**config.mk**
```make
export PLATFORM = asap7
export DESIGN_NAME = io_seg_driver
export DESIGN_NICKNAME = d
export VERILOG_FILES = /design/src/rtl/io_seg_driver.sv
export SDC_FILE = /design/constraint.sdc
export NUM_CORES = 1
export LEC_CHECK = 0
export BUFFER_PORTS_ARGS = -buffer_cell BUFx2_ASAP7_75t_R
export CORE_ASPECT_RATIO = 0.8
export CORE_MARGIN = 1
export CORE_UTILIZATION = 30
export CORNER = TC
export CTS_BUF_LIST = BUFx8_ASAP7_75t_R BUFx16f_ASAP7_75t_R
export CTS_CLUSTER_SIZE = 16
export DETAILED_ROUTE_END_ITERATION = 10
export GPL_TIMING_DRIVEN = 0
export SYNTH_ARGS = -nofsm -noshare
export SYNTH_HDL_FRONTEND = slang
export SYNTH_SLANG_ARGS = --single-unit
```
**constraint.sdc**
```tcl
# times in ps, capacitances in fF
create_clock -name clock -period 380 [get_ports clock]
set_input_delay 76 -clock clock [delete_from_list [all_inputs] [get_ports clock]]
set_output_delay 76 -clock clock [all_outputs]
set_load 5 [all_outputs]
```
**src/rtl/io_seg_driver.sv**
```systemverilog
// io_seg_driver: converts a binary value to NDIGITS active-low 7-segment glyphs (double-dabble).
// Latency: seg/ovf update WIDTH+1 edges after the accepting edge (1 edge in hex mode).
// Backpressure: busy=1 while converting; wr_en is dropped, not queued, while busy. Optional macro: IO_SEG_HEX_EN.
module io_seg_driver #(
  parameter int WIDTH   = 32,
  parameter int NDIGITS = 2,
  parameter int LZB     = 1
) (
  input  logic                   clock,
  input  logic                   resetn,
  input  logic                   wr_en,
  input  logic [WIDTH-1:0]       wr_data,
`ifdef IO_SEG_HEX_EN
  input  logic                   hex_mode,
`endif
  output logic                   busy,
  output logic [7*NDIGITS-1:0]   seg,
  output logic                   ovf
);

  localparam int BW = 4 * NDIGITS;
  localparam int SW = 7 * NDIGITS;
  localparam int CW = $clog2(WIDTH + 1);
  localparam int XW = (WIDTH > BW) ? WIDTH : BW;
  localparam logic [6:0]    BLANK   = 7'b1111111;
  localparam logic [CW-1:0] CNT_ONE = CW'(1);

  typedef enum logic [1:0] {IDLE, CONV, LOAD} state_t;

  // Active-low glyph for one digit; A..F only reachable in hex mode.
  function automatic logic [6:0] glyph(input logic [3:0] d);
    logic [6:0] g;
    case (d)
      4'd0: g = 7'b1000000;
      4'd1: g = 7'b1111001;
      4'd2: g = 7'b0100100;
      4'd3: g = 7'b0110000;
      4'd4: g = 7'b0011001;
      4'd5: g = 7'b0010010;
      4'd6: g = 7'b0000010;
      4'd7: g = 7'b1111000;
      4'd8: g = 7'b0000000;
      4'd9: g = 7'b0010000;
`ifdef IO_SEG_HEX_EN
      4'd10: g = 7'b0001000;
      4'd11: g = 7'b0000011;
      4'd12: g = 7'b1000110;
      4'd13: g = 7'b0100001;
      4'd14: g = 7'b0000110;
      4'd15: g = 7'b0001110;
`endif
      default: g = BLANK;
    endcase
    return g;
  endfunction

  // Display of the value zero: only digit 0 lit when blanking leading zeros.
  function automatic logic [SW-1:0] seg_init();
    logic [SW-1:0] r;
    for (int k = 0; k < NDIGITS; k++) begin
      r[7*k +: 7] = ((LZB != 0) && (k != 0)) ? BLANK : 7'b1000000;
    end
    return r;
  endfunction

  localparam logic [SW-1:0] SEG_RST = seg_init();

  state_t          state_q, state_d;
  logic [WIDTH-1:0] val_q, val_d;
  logic [BW-1:0]   bcd_q, bcd_d;
  logic [CW-1:0]   cnt_q, cnt_d;
  logic            oflag_q, oflag_d;
  logic [SW-1:0]   seg_q, seg_d;
  logic            ovf_q, ovf_d;

  logic [BW-1:0]   adj;
  logic [SW-1:0]   disp;
  logic            lead;
  logic            hex_sel;
  logic [XW-1:0]   ext;

`ifdef IO_SEG_HEX_EN
  assign hex_sel = hex_mode;
`else
  assign hex_sel = 1'b0;
`endif
  assign ext = XW'(wr_data);

  // State register.
  always_ff @(posedge clock or negedge resetn) begin
    if (!resetn) state_q <= IDLE;
    else         state_q <= state_d;
  end

  // Next-state: hex writes bypass the conversion phase.
  always_comb begin
    state_d = state_q;
    case (state_q)
      IDLE:    if (wr_en) state_d = hex_sel ? LOAD : CONV;
      CONV:    if (cnt_q == CNT_ONE) state_d = LOAD;
      LOAD:    state_d = IDLE;
      default: state_d = IDLE;
    endcase
  end

  // Outputs decoded from state.
  always_comb begin
    busy = (state_q != IDLE);
  end

  // Add-3 correction of every BCD digit ahead of the shift.
  always_comb begin
    adj = bcd_q;
    for (int k = 0; k < NDIGITS; k++) begin
      if (adj[4*k +: 4] >= 4'd5) adj[4*k +: 4] = adj[4*k +: 4] + 4'd3;
    end
  end

  // Glyph image of the accumulator, with overflow and leading-zero blanking.
  always_comb begin
    disp = '0;
    lead = 1'b1;
    for (int k = NDIGITS - 1; k >= 0; k--) begin
      if (bcd_q[4*k +: 4] != 4'd0) lead = 1'b0;
      if (oflag_q)                              disp[7*k +: 7] = BLANK;
      else if ((LZB != 0) && lead && (k != 0))  disp[7*k +: 7] = BLANK;
      else                                      disp[7*k +: 7] = glyph(bcd_q[4*k +: 4]);
    end
  end

  // Datapath next values: capture, shift-add-3 step, or display load.
  always_comb begin
    val_d   = val_q;
    bcd_d   = bcd_q;
    cnt_d   = cnt_q;
    oflag_d = oflag_q;
    seg_d   = seg_q;
    ovf_d   = ovf_q;
    case (state_q)
      IDLE: begin
        if (wr_en) begin
          if (hex_sel) begin
            val_d   = wr_data;
            bcd_d   = ext[BW-1:0];
            oflag_d = ((ext >> BW) != '0);
            cnt_d   = '0;
          end else begin
            val_d   = wr_data;
            bcd_d   = '0;
            oflag_d = 1'b0;
            cnt_d   = CW'(WIDTH);
          end
        end
      end
      CONV: begin
        val_d   = val_q << 1;
        bcd_d   = {adj[BW-2:0], val_q[WIDTH-1]};
        oflag_d = oflag_q | adj[BW-1];
        cnt_d   = cnt_q - CNT_ONE;
      end
      LOAD: begin
        seg_d = disp;
        ovf_d = oflag_q;
      end
      default: ;
    endcase
  end

  // Datapath registers; reset abandons any conversion in flight.
  always_ff @(posedge clock or negedge resetn) begin
    if (!resetn) begin
      val_q   <= '0;
      bcd_q   <= '0;
      cnt_q   <= '0;
      oflag_q <= 1'b0;
      seg_q   <= SEG_RST;
      ovf_q   <= 1'b0;
    end else begin
      val_q   <= val_d;
      bcd_q   <= bcd_d;
      cnt_q   <= cnt_d;
      oflag_q <= oflag_d;
      seg_q   <= seg_d;
      ovf_q   <= ovf_d;
    end
  end

  assign seg = seg_q;
  assign ovf = ovf_q;

endmodule

```
**asap7_excerpts/config.mk**
```make
# Excerpt of asap7/config.mk
# The design's config.mk overrides what is set with ?=.
export DONT_USE_CELLS          = *x1p*_ASAP7* *xp*_ASAP7*
export DONT_USE_CELLS          += SDF* ICG*
export PLACE_DENSITY ?= 0.60
export MIN_ROUTING_LAYER       ?= M2
export MIN_CLK_ROUTING_LAYER   ?= M4
export MAX_ROUTING_LAYER       ?= M7
```
**asap7_excerpts/tech.lef**
```lef
# Excerpt of asap7/lef/asap7_tech_1x_201209.lef
LAYER M1
  TYPE ROUTING ;
  DIRECTION VERTICAL ;
  PITCH 0.036 ;
  WIDTH 0.018 ;
END M1
LAYER M2
  TYPE ROUTING ;
  DIRECTION HORIZONTAL ;
  WIDTH 0.018 ;
  PITCH 0.045 0.036 ;
END M2
LAYER M3
  TYPE ROUTING ;
  DIRECTION VERTICAL ;
  PITCH 0.036 ;
  WIDTH 0.018 ;
END M3
LAYER M4
  TYPE ROUTING ;
  DIRECTION HORIZONTAL ;
  PITCH 0.048 ;
  WIDTH 0.024 ;
END M4
LAYER M5
  TYPE ROUTING ;
  DIRECTION VERTICAL ;
  PITCH 0.048 ;
  WIDTH 0.024 ;
END M5
LAYER M6
  TYPE ROUTING ;
  DIRECTION HORIZONTAL ;
  PITCH 0.064 ;
  WIDTH 0.032 ;
END M6
LAYER M7
  TYPE ROUTING ;
  DIRECTION VERTICAL ;
  PITCH 0.064 ;
  WIDTH 0.032 ;
  TYPE ROUTING ;
  DIRECTION VERTICAL ;
END M7
# Excerpt of asap7/lef/asap7sc7p5t_28_R_1x_220121a.lef
SITE asap7sc7p5t
  CLASS CORE ;
  SIZE 0.054 BY 0.270 ;
END asap7sc7p5t
```
**asap7_excerpts/setRC.tcl**
```tcl
# Excerpt of asap7/setRC.tcl
# kohm/um and fF/um, for estimates until the routed wires are extracted.
set_layer_rc -layer M2 -resistance 4.62311E-02 -capacitance 1.84542E-01
set_layer_rc -layer M3 -resistance 3.63251E-02 -capacitance 1.53955E-01
set_layer_rc -layer M4 -resistance 2.03083E-02 -capacitance 1.89434E-01
set_layer_rc -layer M5 -resistance 1.93005E-02 -capacitance 1.71593E-01
set_layer_rc -layer M6 -resistance 1.18619E-02 -capacitance 1.76146E-01
set_layer_rc -layer M7 -resistance 1.25311E-02 -capacitance 1.47030E-01
set_wire_rc -signal -resistance 3.23151E-02 -capacitance 1.73323E-01
set_wire_rc -clock -resistance 5.13971E-02 -capacitance 1.44549E-01
```
**asap7_excerpts/cells.lib**
```liberty
/* An excerpt, not the whole library; the values are those that the flow read. Cells: for some kinds
   of gate, the type with the most instances after synthesis of run 1. Some cells of the worst setup
   path after synthesis of run 1 are included. Delay tables are given for some arcs of that path,
   cut to the rows and columns near its slews and loads. Where several tables fit an arc's edges,
   the slowest sets its delay; tables that set no delay on this path are left out. Units and nominal
   conditions, the same in each file, are given once. Other cells, attributes and tables are
   omitted. */
/* asap7/lib/NLDM/asap7sc7p5t_AO_RVT_TT_nldm_211120.lib.gz */
library (asap7sc7p5t_AO_RVT_TT_nldm_211120) {
  delay_model : table_lookup;
  capacitive_load_unit (1,ff);
  leakage_power_unit : "1pW";
  time_unit : "1ps";
  voltage_unit : "1V";
  nom_temperature : 25;
  nom_voltage : 0.7;
  operating_conditions (PVT_0P7V_25C) {
    process : 1;
    temperature : 25;
    voltage : 0.7;
  }
  lu_table_template (delay_template_7x7_x1) {
    variable_1 : input_net_transition;
    variable_2 : total_output_net_capacitance;
  }
  cell (AOI21x1_ASAP7_75t_R) {
    area : 0.11664;
    leakage_power () {
      value : 126.959;
    }
    pin (Y) {
      direction : output;
      function : "(!A1 * !B) + (!A2 * !B)";
      timing () {
        related_pin : "B";
        timing_sense : negative_unate;
        timing_type : combinational;
        when : "(A1 * !A2)";
        cell_rise (delay_template_7x7_x1) {
          index_1 ("5, 10, 20, 40");
          index_2 ("0.36, 0.72");
          values ( \
            "8.80199, 10.2761", \
            "10.3047, 11.7541", \
            "13.0771, 14.8806", \
            "16.8376, 19.17" \
          );
        }
      }
    }
    pin (A1) {
      direction : input;
      capacitance : 1.11252;
    }
    pin (A2) {
      direction : input;
      capacitance : 0.963289;
    }
    pin (B) {
      direction : input;
      capacitance : 1.13437;
    }
  }
}
/* asap7/lib/NLDM/asap7sc7p5t_INVBUF_RVT_TT_nldm_220122.lib.gz */
library (asap7sc7p5t_INVBUF_RVT_TT_nldm_211120) {
  lu_table_template (delay_template_7x7_x1) {
    variable_1 : input_net_transition;
    variable_2 : total_output_net_capacitance;
  }
  cell (BUFx6f_ASAP7_75t_R) {
    area : 0.1458;
    pin (Y) {
      direction : output;
      function : "A";
      timing () {
        related_pin : "A";
        timing_sense : positive_unate;
        timing_type : combinational;
        cell_fall (delay_template_7x7_x1) {
          index_1 ("10, 20, 40");
          index_2 ("2.88, 5.76, 11.52");
          values ( \
            "17.6858, 19.9362, 23.7036", \
            "21.2604, 23.4789, 27.2467", \
            "27.2737, 29.6023, 33.501" \
          );
        }
      }
    }
    pin (A) {
      direction : input;
      capacitance : 1.20287;
    }
  }
  cell (INVx1_ASAP7_75t_R) {
    area : 0.04374;
    leakage_power () {
      value : 51.1588;
    }
    pin (Y) {
      direction : output;
      function : "!A";
    }
    pin (A) {
      direction : input;
      capacitance : 0.619928;
    }
  }
}
/* asap7/lib/NLDM/asap7sc7p5t_OA_RVT_TT_nldm_211120.lib.gz */
library (asap7sc7p5t_OA_RVT_TT_nldm_211120) {
  lu_table_template (delay_template_7x7_x1) {
    variable_1 : input_net_transition;
    variable_2 : total_output_net_capacitance;
  }
  cell (OA211x2_ASAP7_75t_R) {
    area : 0.11664;
    pin (Y) {
      direction : output;
      function : "(A1 * B * C) + (A2 * B * C)";
      timing () {
        related_pin : "A2";
        timing_sense : positive_unate;
        timing_type : combinational;
        cell_fall (delay_template_7x7_x1) {
          index_1 ("10, 20, 40");
          index_2 ("1.44, 2.88, 5.76");
          values ( \
            "32.887, 36.8456, 43.1907", \
            "35.7935, 39.7477, 46.1009", \
            "42.454, 46.3592, 52.7151" \
          );
        }
      }
    }
    pin (A1) {
      direction : input;
      capacitance : 0.488092;
    }
    pin (A2) {
      direction : input;
      capacitance : 0.516908;
    }
    pin (B) {
      direction : input;
      capacitance : 0.393812;
    }
    pin (C) {
      direction : input;
      capacitance : 0.404454;
    }
  }
}
/* asap7/lib/NLDM/asap7sc7p5t_SEQ_RVT_TT_nldm_220123.lib */
library (asap7sc7p5t_SEQ_RVT_TT_nldm_220123) {
  lu_table_template (delay_template_7x7) {
    variable_1 : input_net_transition;
    variable_2 : total_output_net_capacitance;
  }
  cell (DFFASRHQNx1_ASAP7_75t_R) {
    area : 0.37908;
    leakage_power () {
      value : 288.555;
    }
    pin (QN) {
      direction : output;
      function : "IQN";
      timing () {
        related_pin : "CLK";
        timing_sense : non_unate;
        timing_type : rising_edge;
        cell_fall (delay_template_7x7) {
          index_1 ("5, 10, 20");
          index_2 ("2.88, 5.76, 11.52");
          values ( \
            "67.2161, 80.6453, 102.26", \
            "68.9454, 82.3745, 103.994", \
            "72.3062, 85.7377, 107.359" \
          );
        }
      }
    }
    pin (CLK) {
      direction : input;
      capacitance : 0.462899;
    }
    pin (D) {
      direction : input;
      capacitance : 0.561679;
    }
    pin (RESETN) {
      direction : input;
      capacitance : 0.73979;
    }
    pin (SETN) {
      direction : input;
      capacitance : 1.07945;
    }
    ff (IQN,IQNN) {
      clear : "!SETN";
      clocked_on : "CLK";
      next_state : "!D";
      preset : "!RESETN";
    }
  }
}
/* asap7/lib/NLDM/asap7sc7p5t_SIMPLE_RVT_TT_nldm_211120.lib.gz */
library (asap7sc7p5t_SIMPLE_RVT_TT_nldm_211120) {
  cell (OR3x1_ASAP7_75t_R) {
    area : 0.08748;
    leakage_power () {
      value : 98.7865;
    }
    pin (Y) {
      direction : output;
      function : "(A) + (B) + (C)";
    }
    pin (A) {
      direction : input;
      capacitance : 0.591509;
    }
    pin (B) {
      direction : input;
      capacitance : 0.553062;
    }
    pin (C) {
      direction : input;
      capacitance : 0.553348;
    }
  }
}
```
==> Use of the excerpt's cells after synthesis of run 1 <==
{ "synth_cell_usage": {"columns": ["cell_type", "count", "area_um2"], "rows": [
  ["DFFASRHQNx1", 64, 24.261],
  ["INVx1", 60, 2.624],
  ["OR3x1", 38, 3.324],
  ["AOI21x1", 36, 4.199],
  ["OA211x2", 34, 3.966],
  ["BUFx6f", 3, 0.437],
  ["types not in the excerpt (23)", 122, 12.116],
  ["total", 357, 50.928]
]} }

==> Slew, load and delay along the worst setup path after synthesis of run 1 <==
OpenSTA, ideal clock, no wires.
{ "synth_path_start": {"kind": "register to register", "launch_clk_at_ps": 0.0} }
{ "synth_arcs": {"columns": ["cell_type", "arc", "edge_in_out", "input_slew_ps", "load_cap_fF", "cell_delay_ps"], "rows": [
  ["DFFASRHQNx1", "CLK to QN", "rise to fall", 0.0, 2.96, 65.9],
  ["BUFx6f", "A to Y", "fall to fall", 38.7, 6.80, 29.9],
  ["AND2x2", "A to Y", "fall to fall", 13.4, 5.45, 30.9],
  ["BUFx2", "A to Y", "fall to fall", 22.9, 5.17, 31.9],
  ["OA211x2", "A2 to Y", "fall to fall", 21.9, 1.13, 35.6],
  ["AOI21x1", "B to Y", "fall to rise", 14.5, 0.56, 12.5]
]} }
{ "synth_path_end": {"t_arrival_ps": 206.6, "t_required_ps": 354.2, "path_slack_ps": 147.6} }

==> flow_metrics.py, run 1 <==
metrics = {
    "synth": {
        "synth_area_sq_um": 50.9,
        "syn_inst": 357,
        "synth_cell_types": 29,
        "ys_warn_count": 1,
        "synthTopCellsByArea": "DFFASRHQNx1 48%, AOI21x1 8.2%, OA211x2 7.8%",
        "synth.avg_cell_area_sq_um": 0.143,
        "ys_seq_area_share_pct": 47.6,
        "synth_top_cell_area_share_pct": 47.6,
        "ys_ff_latch": 64,
        "yosys.area.top_type": "DFFASRHQNx1",
    },
    "grt": {
        "grt_max_degree": 65,
        "grt_pass1_wl_mm": 1.69,
        "gr-total-overflow": 0,
        "grt_util_all_layers_pct": 5.80,
        "first_global_vias": 3519,
    },
    "place": {
        "place.gp.congestion": 0.528,
        "placed_cell_area_sq_um": 59.8,
        "dp_hpwl_microns": 733,
        "port_buffers": 50,
    },
    "route": {
        "vias": 3726,
        "first_iter_violations": 110,
        "avgRoutedWirePerCell_microns": 1.82,
        "wl_mm": 1.04,
        "remaining_drc_errors": 0,
        "firstDrtPassIters": 3,
        "post_drt_via_cell_ratio": 6.53,
        "ant_nets": 0,
    },
    "clocking": {
        "clock_path_buffers": 2,
        "clk_latency_ps": 53,
        "cts.clk_slew.worst_paths_ps": 14,
        "clock_sinks": 64,
        "cts_root_buf": "BUFx8",
        "cts_setup_buffers": 0,
        "hold_buffers": 0,
        "htreeDepth": 3,
        "cts_made_buffers": 9,
        "cts_resized": 0,
        "cts_tree": "built",
    },
    "timing": {
        "fmax_mhz": 3370,
        "period_share_pct": 78.0,
        "finalSetupViolations": 0,
        "clock_skew_ps": 2.95,
        "rsz0062_at_grt": "false",
        "max_slew_margin_pct": 70.2,
        "post-route-min-period_ps": 297,
        "worst_pin_slew_ps": 95.4,
        "final_hold_viol_count": 0,
        "drv_slew": 0,
        "tns_ps": 0,
    },
    "floorplan": {
        "start_util_pct": 30.9,
        "die_h_microns": 13.7,
        "core_sq_um": 165,
        "die_x_microns": 16.6,
        "dieArea_sq_um": 226,
        "io_pins": 51,
        "num_rows": 42,
    },
    "critical_path": {
        "cp_common_cell": "BUFx2",
        "critPathBufInv": 2,
        "worstPathArrival_ps": 221,
        "path_class": "reg -> out",
        "slowest_stage": "DFFASRHQNx1",
        "cp-start-kind": "flop",
        "path_cells": "BUFx2 > NAND2x1 > BUFx2",
        "required_ps": 304,
        "path_delay_family": "flip-flops",
        "cpPeakStageDelay_ps": 76,
        "endpoint_kind": "output port",
        "critPathMaxFanout": 10,
    },
    "power": {
        "ir_drop_mv": 4.32,
        "clkPwrFrac_pct": 14.7,
        "p_seq_share_pct": 35.1,
        "internal_power_mw": 0.731,
        "sw_frac_of_total_pct": 38.4,
        "power_density_mw_per_mm2": 19000,
        "net-switching-power_mw": 0.456,
        "pwr-share-comb_pct": 50.3,
        "power.leakage_nw": 41.5,
    },
    "finish": {
        "nets": 518,
        "fill_cells": 835,
        "n_antenna_cell": 0,
        "area_growth_pct": 22.9,
        "fin_util_pct": 38.0,
        "fin_area_sq_um": 62.6,
        "layout-drive-gt1-share_pct": 30.8,
        "seq_area_sq_um": 24.3,
        "multi_input_area_sq_um": 21.5,
    },
    "worst_hold_path": {
        "hold_path.class": "in -> async",
    },
    "flow_run": {
        "drv_cap": 0,
    },
    "outcome": {
        "status": "finished, final reports clean",
    },
}
==> synthesized netlist by cell type <==
cell type     n
BUFx6f        3
OAI21x1       4
AND3x1        6
OR2x2         2
OA21x2        8
INVx3         1
INVx2         1
AND5x1        1
AO32x1        5
BUFx4f        2
BUFx3         6
AOI21x1      36
INVx1        60
NAND2x1      13
DFFASRHQNx1  64
AND4x1        5
OR3x1        38
OR4x1         2
MAJx2         1
BUFx2        16
AOI22x1       9
AND2x2        4
TIEHIx1       1
NOR2x1        3
AO21x1       22
XNOR2x2       5
OAI22x1       3
OA211x2      34
AO22x1        2
==> final timing paths <==
| path | startpoint | end | slack, ps | cells past startpoint |
|---|---|---|---|---|
| min in group clock | wr_data[0] | val_q[0]$_DFFE_PN0P_ | 45 | 2 |
| min reg2reg | val_q[21]$_DFFE_PN0P_ | val_q[21]$_DFFE_PN0P_ | 57 | 1 |
| min | resetn | cnt_q[2]$_DFFE_PN0P_ | 32 | 1 |
| max reg2reg | state_q[1]$_DFFE_PN0P_ | val_q[21]$_DFFE_PN0P_ | 131 | 5 |
| max | state_q[0]$_DFFE_PN0P_ | busy | 83 | 3 |
| max in group asynchronous | resetn | seg[13]$_DFFE_PN1P_ | 260 | 2 |
==> placed cells by master, fill, tap and decap left out <==
cell and n:
AO21x1 22, OR2x2 2, AO22x1 2, NAND2x1 13, AND4x1 5, INVx3 1, BUFx8 11, AND3x1 6
OAI22x1 3, AOI21x1 36, AND2x2 4, BUFx6f 3, MAJx2 1, INVx2 5, NOR2x1 3, OR4x1 2
OAI21x1 4, AOI22x1 9, INVx1 60, BUFx3 6, XNOR2x2 5, AND5x1 1, BUFx2 66, BUFx4f 2
TIEHIx1 64, OA211x2 34, AO32x1 5, DFFASRHQNx1 64, OR3x1 38, OA21x2 8, BUFx16f 2
==> cell type report <==
type	instances	share of cell area, %
Sequential cell	64	38.8
Multi-Input combinational cell	203	34.4
Timing Repair Buffer	52	6.85
Tie cell	64	4.47
Inverter	62	4.40
Tap cell	84	3.91
Buffer	27	3.77
Clock buffer	11	3.08
Clock inverter	4	0.373
==> routing by layer <==
| metal | share of wire [%] | vias up | wire length [microns] | global-route usage, % |
|---|---|---|---|---|
| M6 | 0 | 0 | 0 | 0 |
| M5 | 2.9 | 0 | 30 | 1.60 |
| M7 | 0 | - | 0 | 0 |
| M1 | - | 1414 | - | - |
| M2 | 43 | 2104 | 445 | 13.4 |
| M4 | 7.8 | 32 | 81 | 2.63 |
| M3 | 46 | 176 | 484 | 10.8 |
==> power groups by stage <==
stage	Combinational [mW]	Clock [mW]	Sequential (mW)
after global routing	0.627	0.185	0.422
after floorplan	0.514	0	0.410
final	0.597	0.174	0.416
after CTS	0.597	0.178	0.417
after global placement	0.589	0	0.419
after detailed placement	0.595	0	0.421
==> stage by stage <==
stage / power (mW) / setup slack [ps] / cells / hold WS [ps]
floorplan: 0.924 / 148 / 420 / 49.3
global placement: 1.01 / 117 / 554 / 56.6
detailed placement: 1.02 / 115 / 554 / 57.0
CTS: 1.19 / 80.3 / 569 / 43.2
global route: 1.23 / 73.8 / 571 / 31.4
finish: 1.19 / 83.5 / 571 / 31.6
==> sequential cells by signal, summed over array words and instances, names as in the netlist <==
signal / flops
val_q: 32
seg: 14
bcd_q: 8
cnt_q: 6
state_q: 2
oflag_q: 1
ovf: 1
==> cells by family (layout without fill, tap and decap cells) <==
family          after synthesis  after routing  share of synthesized area [%]
flops                        64             64                           47.6
buf+inv                      89            156                           10.0
compound gates              123            123                           27.4
other cells                   1             64                         0.0859
xor+xnor                      5              5                           1.57
simple gates                 74             74                           13.0
fa+ha+maj                     1              1                          0.258
Power figures use the tool's default switching activity.
==> run 2, diff against run 1 <==
--- a/config.mk
+++ b/config.mk
@@ -5,6 +5,7 @@
 export SDC_FILE = /design/constraint.sdc
 export NUM_CORES = 1
 export LEC_CHECK = 0
+export ABC_AREA = 1
 export BUFFER_PORTS_ARGS = -buffer_cell BUFx2_ASAP7_75t_R
 export CORE_ASPECT_RATIO = 0.8
 export CORE_MARGIN = 1
==> constraint.sdc (replaced) <==
# times in ps, capacitances in fF
create_clock -name clock -period 280 [get_ports clock]
set_input_delay 56 -clock clock [delete_from_list [all_inputs] [get_ports clock]]
set_output_delay 56 -clock clock [all_outputs]
set_load 5 [all_outputs]
==> flow_metrics.py, run 2 <==
metrics = {
    "outcome": {
        "status": "finished, final reports clean",
    },
    "finish": {
        "n_antenna_cell": 0,
        "fin_area_sq_um": 65.0,
        "stdcell_count": 584,
        "regMostFlops": "val_q",
        "layout-drive-gt1-share_pct": 34.1,
        "largest_reg_flops": 32,
        "area_growth_pct": 21.7,
        "nets": 528,
        "final_cell_mix": "64 x DFFASRHQNx1, 64 x TIEHIx1, 54 x BUFx2, 47 x NAND2x1, 41 x AOI21x1",
    },
    "timing": {
        "final_hold_viol_count": 0,
        "fmax_mhz": 3830,
        "period_share_pct": 93.4,
        "finalSetupViolations": 0,
        "drv_slew": 0,
        "tns_ps": 0,
        "clock_skew_ps": 2.84,
        "rsz0062_at_grt": "false",
        "max_slew_margin_pct": 63.3,
        "post-route-min-period_ps": 261,
        "timing.final.ws_setup_ps": 18.6,
        "worst_pin_slew_ps": 117,
    },
    "route": {
        "remaining_drc_errors": 0,
        "ant_nets": 0,
        "firstDrtPassIters": 3,
        "wl_m2_microns": 430,
        "vias": 3541,
        "m3WireLength_microns": 468,
        "avgRoutedWirePerCell_microns": 1.72,
        "wl_mm": 1.00,
        "m4WireLength_microns": 76,
        "first_iter_violations": 86,
        "post_drt_via_cell_ratio": 6.06,
    },
    "clocking": {
        "cts_tree": "built",
        "hold_buffers": 0,
        "clock_sinks": 64,
        "cts_setup_buffers": 0,
        "cts_resized": 0,
        "clock_path_buffers": 2,
        "cts.clk_slew.worst_paths_ps": 14,
        "htreeDepth": 3,
        "cts_root_buf": "BUFx8",
        "clk_latency_ps": 53,
        "cts_made_buffers": 9,
    },
    "critical_path": {
        "worstPathArrival_ps": 205,
        "path_class": "reg -> out",
        "critPathMaxFanout": 5,
        "r2r_end": "val_q[20]$_DFFE_PN0P_",
        "r2r.worst_path.cells": 5,
        "cp-start-kind": "flop",
        "required_ps": 224,
        "endpoint_kind": "output port",
        "reg2reg_slack_ps": 27,
        "worst_r2r_startpoint": "state_q[1]$_DFFE_PN0P_",
    },
    "synth": {
        "yosysMostFrequentCell": "DFFASRHQNx1",
        "synthTopCellsByArea": "DFFASRHQNx1 45%, AOI21x1 9.0%, NAND2x1 7.7%",
        "synth.avg_cell_area_sq_um": 0.146,
        "ys_seq_area_share_pct": 45.4,
        "ys_top_cells_by_count": "64 x DFFASRHQNx1, 47 x NAND2x1, 41 x AOI21x1",
        "synth_top_cell_area_share_pct": 45.4,
        "yosys.area.top_type": "DFFASRHQNx1",
        "synth_cell_types": 33,
        "ys_warn_count": 1,
        "ys_ff_latch": 64,
        "synth_flop_cell": "DFFASRHQNx1",
        "syn_inst": 367,
        "synth_area_sq_um": 53.4,
        "async_flop_share_pct": 100,
    },
    "floorplan": {
        "dieArea_sq_um": 236,
        "start_util_pct": 31.0,
        "die_h_microns": 13.9,
        "core_sq_um": 172,
        "io_pins": 51,
        "num_rows": 43,
        "die_x_microns": 16.9,
    },
    "place": {
        "dp_hpwl_microns": 718,
        "port_buffers": 50,
        "place.gp.congestion": 0.539,
        "placed_cell_area_sq_um": 62.3,
        "place_inst": 566,
        "pre_cts_ws_ps": 24.9,
    },
    "grt": {
        "gr-total-overflow": 0,
        "grt_pass1_wl_mm": 1.68,
        "first_global_vias": 3439,
        "grt_util_all_layers_pct": 5.55,
        "grt_max_degree": 65,
    },
    "power": {
        "power_density_mw_per_mm2": 26300,
        "power.leakage_nw": 45.4,
        "ir_drop_mv": 6.66,
        "total_power_mw": 1.71,
    },
    "flow_run": {
        "drv_cap": 0,
    },
    "worst_hold_path": {
        "hold_path.class": "in -> async",
    },
}
==> run 2: through the flow <==
step,hold slack [ps],utilization [%]
2_1_floorplan,29.3,-
3_5_place_dp,59.5,36.1
4_1_cts,22.6,37.4
6_report,19.3,37.7
3_3_place_gp,58.8,36.1
5_1_grt,19.4,37.7
==> run 2: final cells by class <==
class	instances	area, sq um
clock inverters	6	0.335
flip-flops and latches	64	24.3
well taps	86	2.51
multi-input cells	248	25.3
tie cells	64	2.80
fillers	881	107
plain buffers	19	2.13
clock buffers	10	1.75
inverters	35	1.63
repair buffers	52	4.23
==> run 2: kinds of logic (layout without fill, tap and decap cells) <==
kind of cell,Yosys count,in the layout,share of synthesized area [%]
DFF,64,64,45.4
other,1,64,0.0819
buffers and inverters,54,122,7.04
AOI/OAI and AO/OA,113,113,23.8
xor gates and xnor gates,1,1,0.300
and+or+nand+nor,134,134,23.4
==> run 2: critical path: stages (launching register included) <==
cell         delay, ps
DFFASRHQNx1         91
NAND2x2             28
BUFx2               33
==> run 2: per-layer routing <==
layer | vias to the layer above | part of all wire (%) | track usage [%]
M1 | 1384 | - | -
M2 | 1987 | 43 | 13.0
M3 | 140 | 47 | 10.1
M4 | 30 | 7.6 | 2.60
M5 | 0 | 2.8 | 1.58
M6 | 0 | 0 | 0
M7 | - | 0 | 0
==> run 2: worst max path at each step <==
stage,slack [ps],endpoint,from,cells after the start
5_1_grt,10,busy,state_q[1]$_DFFE_PN0P_,2
6_report,19,busy,state_q[1]$_DFFE_PN0P_,2
2_1_floorplan,51,val_q[13]$_DFFE_PN0P_,state_q[1]$_DFFE_PN0P_,5
3_5_place_dp,25,val_q[18]$_DFFE_PN0P_,state_q[1]$_DFFE_PN0P_,5
3_3_place_gp,29,val_q[19]$_DFFE_PN0P_,state_q[1]$_DFFE_PN0P_,5
4_1_cts,16,busy,state_q[1]$_DFFE_PN0P_,2
==> run 2: power breakdown <==
part | switching, mW | internal, mW
Combinational | 0.519 | 0.418
Sequential | 0.0845 | 0.462
Clock | 0.102 | 0.126
==> run 3, diff against run 2 <==
--- a/config.mk
+++ b/config.mk
@@ -9,12 +9,13 @@
 export BUFFER_PORTS_ARGS = -buffer_cell BUFx2_ASAP7_75t_R
 export CORE_ASPECT_RATIO = 0.8
 export CORE_MARGIN = 1
-export CORE_UTILIZATION = 30
+export CORE_UTILIZATION = 59
 export CORNER = TC
 export CTS_BUF_LIST = BUFx8_ASAP7_75t_R BUFx16f_ASAP7_75t_R
 export CTS_CLUSTER_SIZE = 16
 export DETAILED_ROUTE_END_ITERATION = 10
 export GPL_TIMING_DRIVEN = 0
+export PLACE_DENSITY = 0.82
 export SYNTH_ARGS = -nofsm -noshare
 export SYNTH_HDL_FRONTEND = slang
 export SYNTH_SLANG_ARGS = --single-unit
==> flow_metrics.py, run 3 (synthesized netlist as in run 2, its figures left out) <==
metrics = {
    "outcome": {
        "status": "finished, final reports clean",
    },
    "timing": {
        "clock_skew_ps": 3.74,
        "tns_ps": 0,
        "finalSetupViolations": 0,
        "rsz0062_at_grt": "false",
        "final_hold_viol_count": 0,
        "period_share_pct": 93.2,
        "post-route-min-period_ps": 261,
        "timing.final.ws_setup_ps": 18.9,
        "worst_pin_slew_ps": 292,
        "fmax_mhz": 3830,
        "hold_ws_ps": 26.0,
        "drv_slew": 0,
        "max_slew_margin_pct": 8.61,
    },
    "floorplan": {
        "dieArea_sq_um": 133,
        "die_h_microns": 10.5,
        "start_util_pct": 60.3,
        "io_pins": 51,
        "die_x_microns": 12.6,
        "num_rows": 31,
        "core_sq_um": 88.6,
    },
    "clocking": {
        "clk_latency_ps": 53,
        "clock_sinks": 64,
        "cts_setup_buffers": 0,
        "hold_buffers": 0,
        "clock_path_buffers": 2,
        "cts.clk_slew.worst_paths_ps": 14,
        "cts_made_buffers": 9,
        "cts_root_buf": "BUFx8",
        "cts_tree": "built",
        "htreeDepth": 3,
        "cts_resized": 0,
    },
    "route": {
        "ant_nets": 0,
        "first_iter_violations": 85,
        "post_drt_via_cell_ratio": 6.41,
        "avgRoutedWirePerCell_microns": 1.64,
        "vias": 3569,
        "wl_microns": 915,
        "remaining_drc_errors": 0,
        "firstDrtPassIters": 3,
    },
    "critical_path": {
        "required_ps": 224,
        "path_class": "reg -> out",
        "worstPathArrival_ps": 205,
        "endpoint_kind": "output port",
        "critPathMaxFanout": 5,
        "cp-start-kind": "flop",
    },
    "grt": {
        "grt_util_all_layers_pct": 8.74,
        "gr-total-overflow": 0,
        "grt_pass1_wl_mm": 1.52,
        "first_global_vias": 3370,
        "grt_max_degree": 65,
    },
    "power": {
        "total_power_mw": 1.71,
        "power_density_mw_per_mm2": 26800,
        "power.leakage_nw": 44.5,
        "ir_drop_mv": 10.5,
    },
    "worst_hold_path": {
        "hold_path.class": "in -> reg",
    },
    "finish": {
        "n_antenna_cell": 0,
        "regMostFlops": "val_q",
        "nets": 526,
        "layout-drive-gt1-share_pct": 34.1,
        "area_growth_pct": 19.2,
        "stdcell_count": 557,
        "fin_util_pct": 71.9,
        "largest_reg_flops": 32,
        "final_cell_mix": "64 x DFFASRHQNx1, 64 x TIEHIx1, 54 x BUFx2, 47 x NAND2x1, 41 x AOI21x1",
        "fill_cells": 477,
        "fin_area_sq_um": 63.7,
    },
    "place": {
        "place_inst": 542,
        "pre_cts_ws_ps": 32.7,
        "port_buffers": 50,
        "place.gp.congestion": 0.536,
        "placed_cell_area_sq_um": 61.6,
        "dp_hpwl_microns": 664,
    },
    "flow_run": {
        "drv_cap": 0,
    },
}
## run 3: layout make-up
| class | instances | area, sq um | area share, % |
|---|---|---|---|
| sequential | 64 | 24.3 | 38.1 |
| tap | 62 | 1.81 | 2.84 |
| inverter | 35 | 1.63 | 2.57 |
| tie | 64 | 2.80 | 4.40 |
| clock buffer | 10 | 1.75 | 2.75 |
| multi-input combinational | 248 | 25.3 | 39.8 |
| timing repair buffer | 50 | 3.65 | 5.73 |
| buffer | 19 | 2.13 | 3.34 |
| clock inverter | 5 | 0.292 | 0.458 |
## run 3: worst max-delay path, stage by stage (launching register included)
cell and delay [ps]:
DFFASRHQNx1 91, NAND2x2 29, BUFx2 33
## run 3: path summary, 6_finish.rpt
check | start | end | slack [ps] | cells after the start
worst max-delay path | state_q[1]$_DFFE_PN0P_ | busy | 19 | 2
worst min-delay path | wr_data[0] | val_q[0]$_DFFE_PN0P_ | 26 | 2
worst max register to register | state_q[1]$_DFFE_PN0P_ | val_q[14]$_DFFE_PN0P_ | 33 | 5
worst min register to register | seg[13]$_DFFE_PN1P_ | seg[13]$_DFFE_PN1P_ | 59 | 1
max in group asynchronous | resetn | seg[7]$_DFFE_PN1P_ | 110 | 1
min in group asynchronous | resetn | ovf$_DFFE_PN0P_ | 65 | 1
## run 3: power by group
group	leakage (nW)	total (mW)	internal (mW)	switching, mW
combinational	31.0	0.935	0.415	0.520
sequential	10.8	0.548	0.462	0.0858
clock	2.64	0.224	0.125	0.0989
## run 3: per-layer routing
layer | track usage (%) | wire length, microns | vias up
M6 | 0 | 0 | 0
M2 | 20.6 | 377 | 1975
M3 | 17.2 | 450 | 173
M4 | 2.40 | 59 | 42
M5 | 2.61 | 28 | 0
M7 | 0 | 0 | -
M1 | - | - | 1379
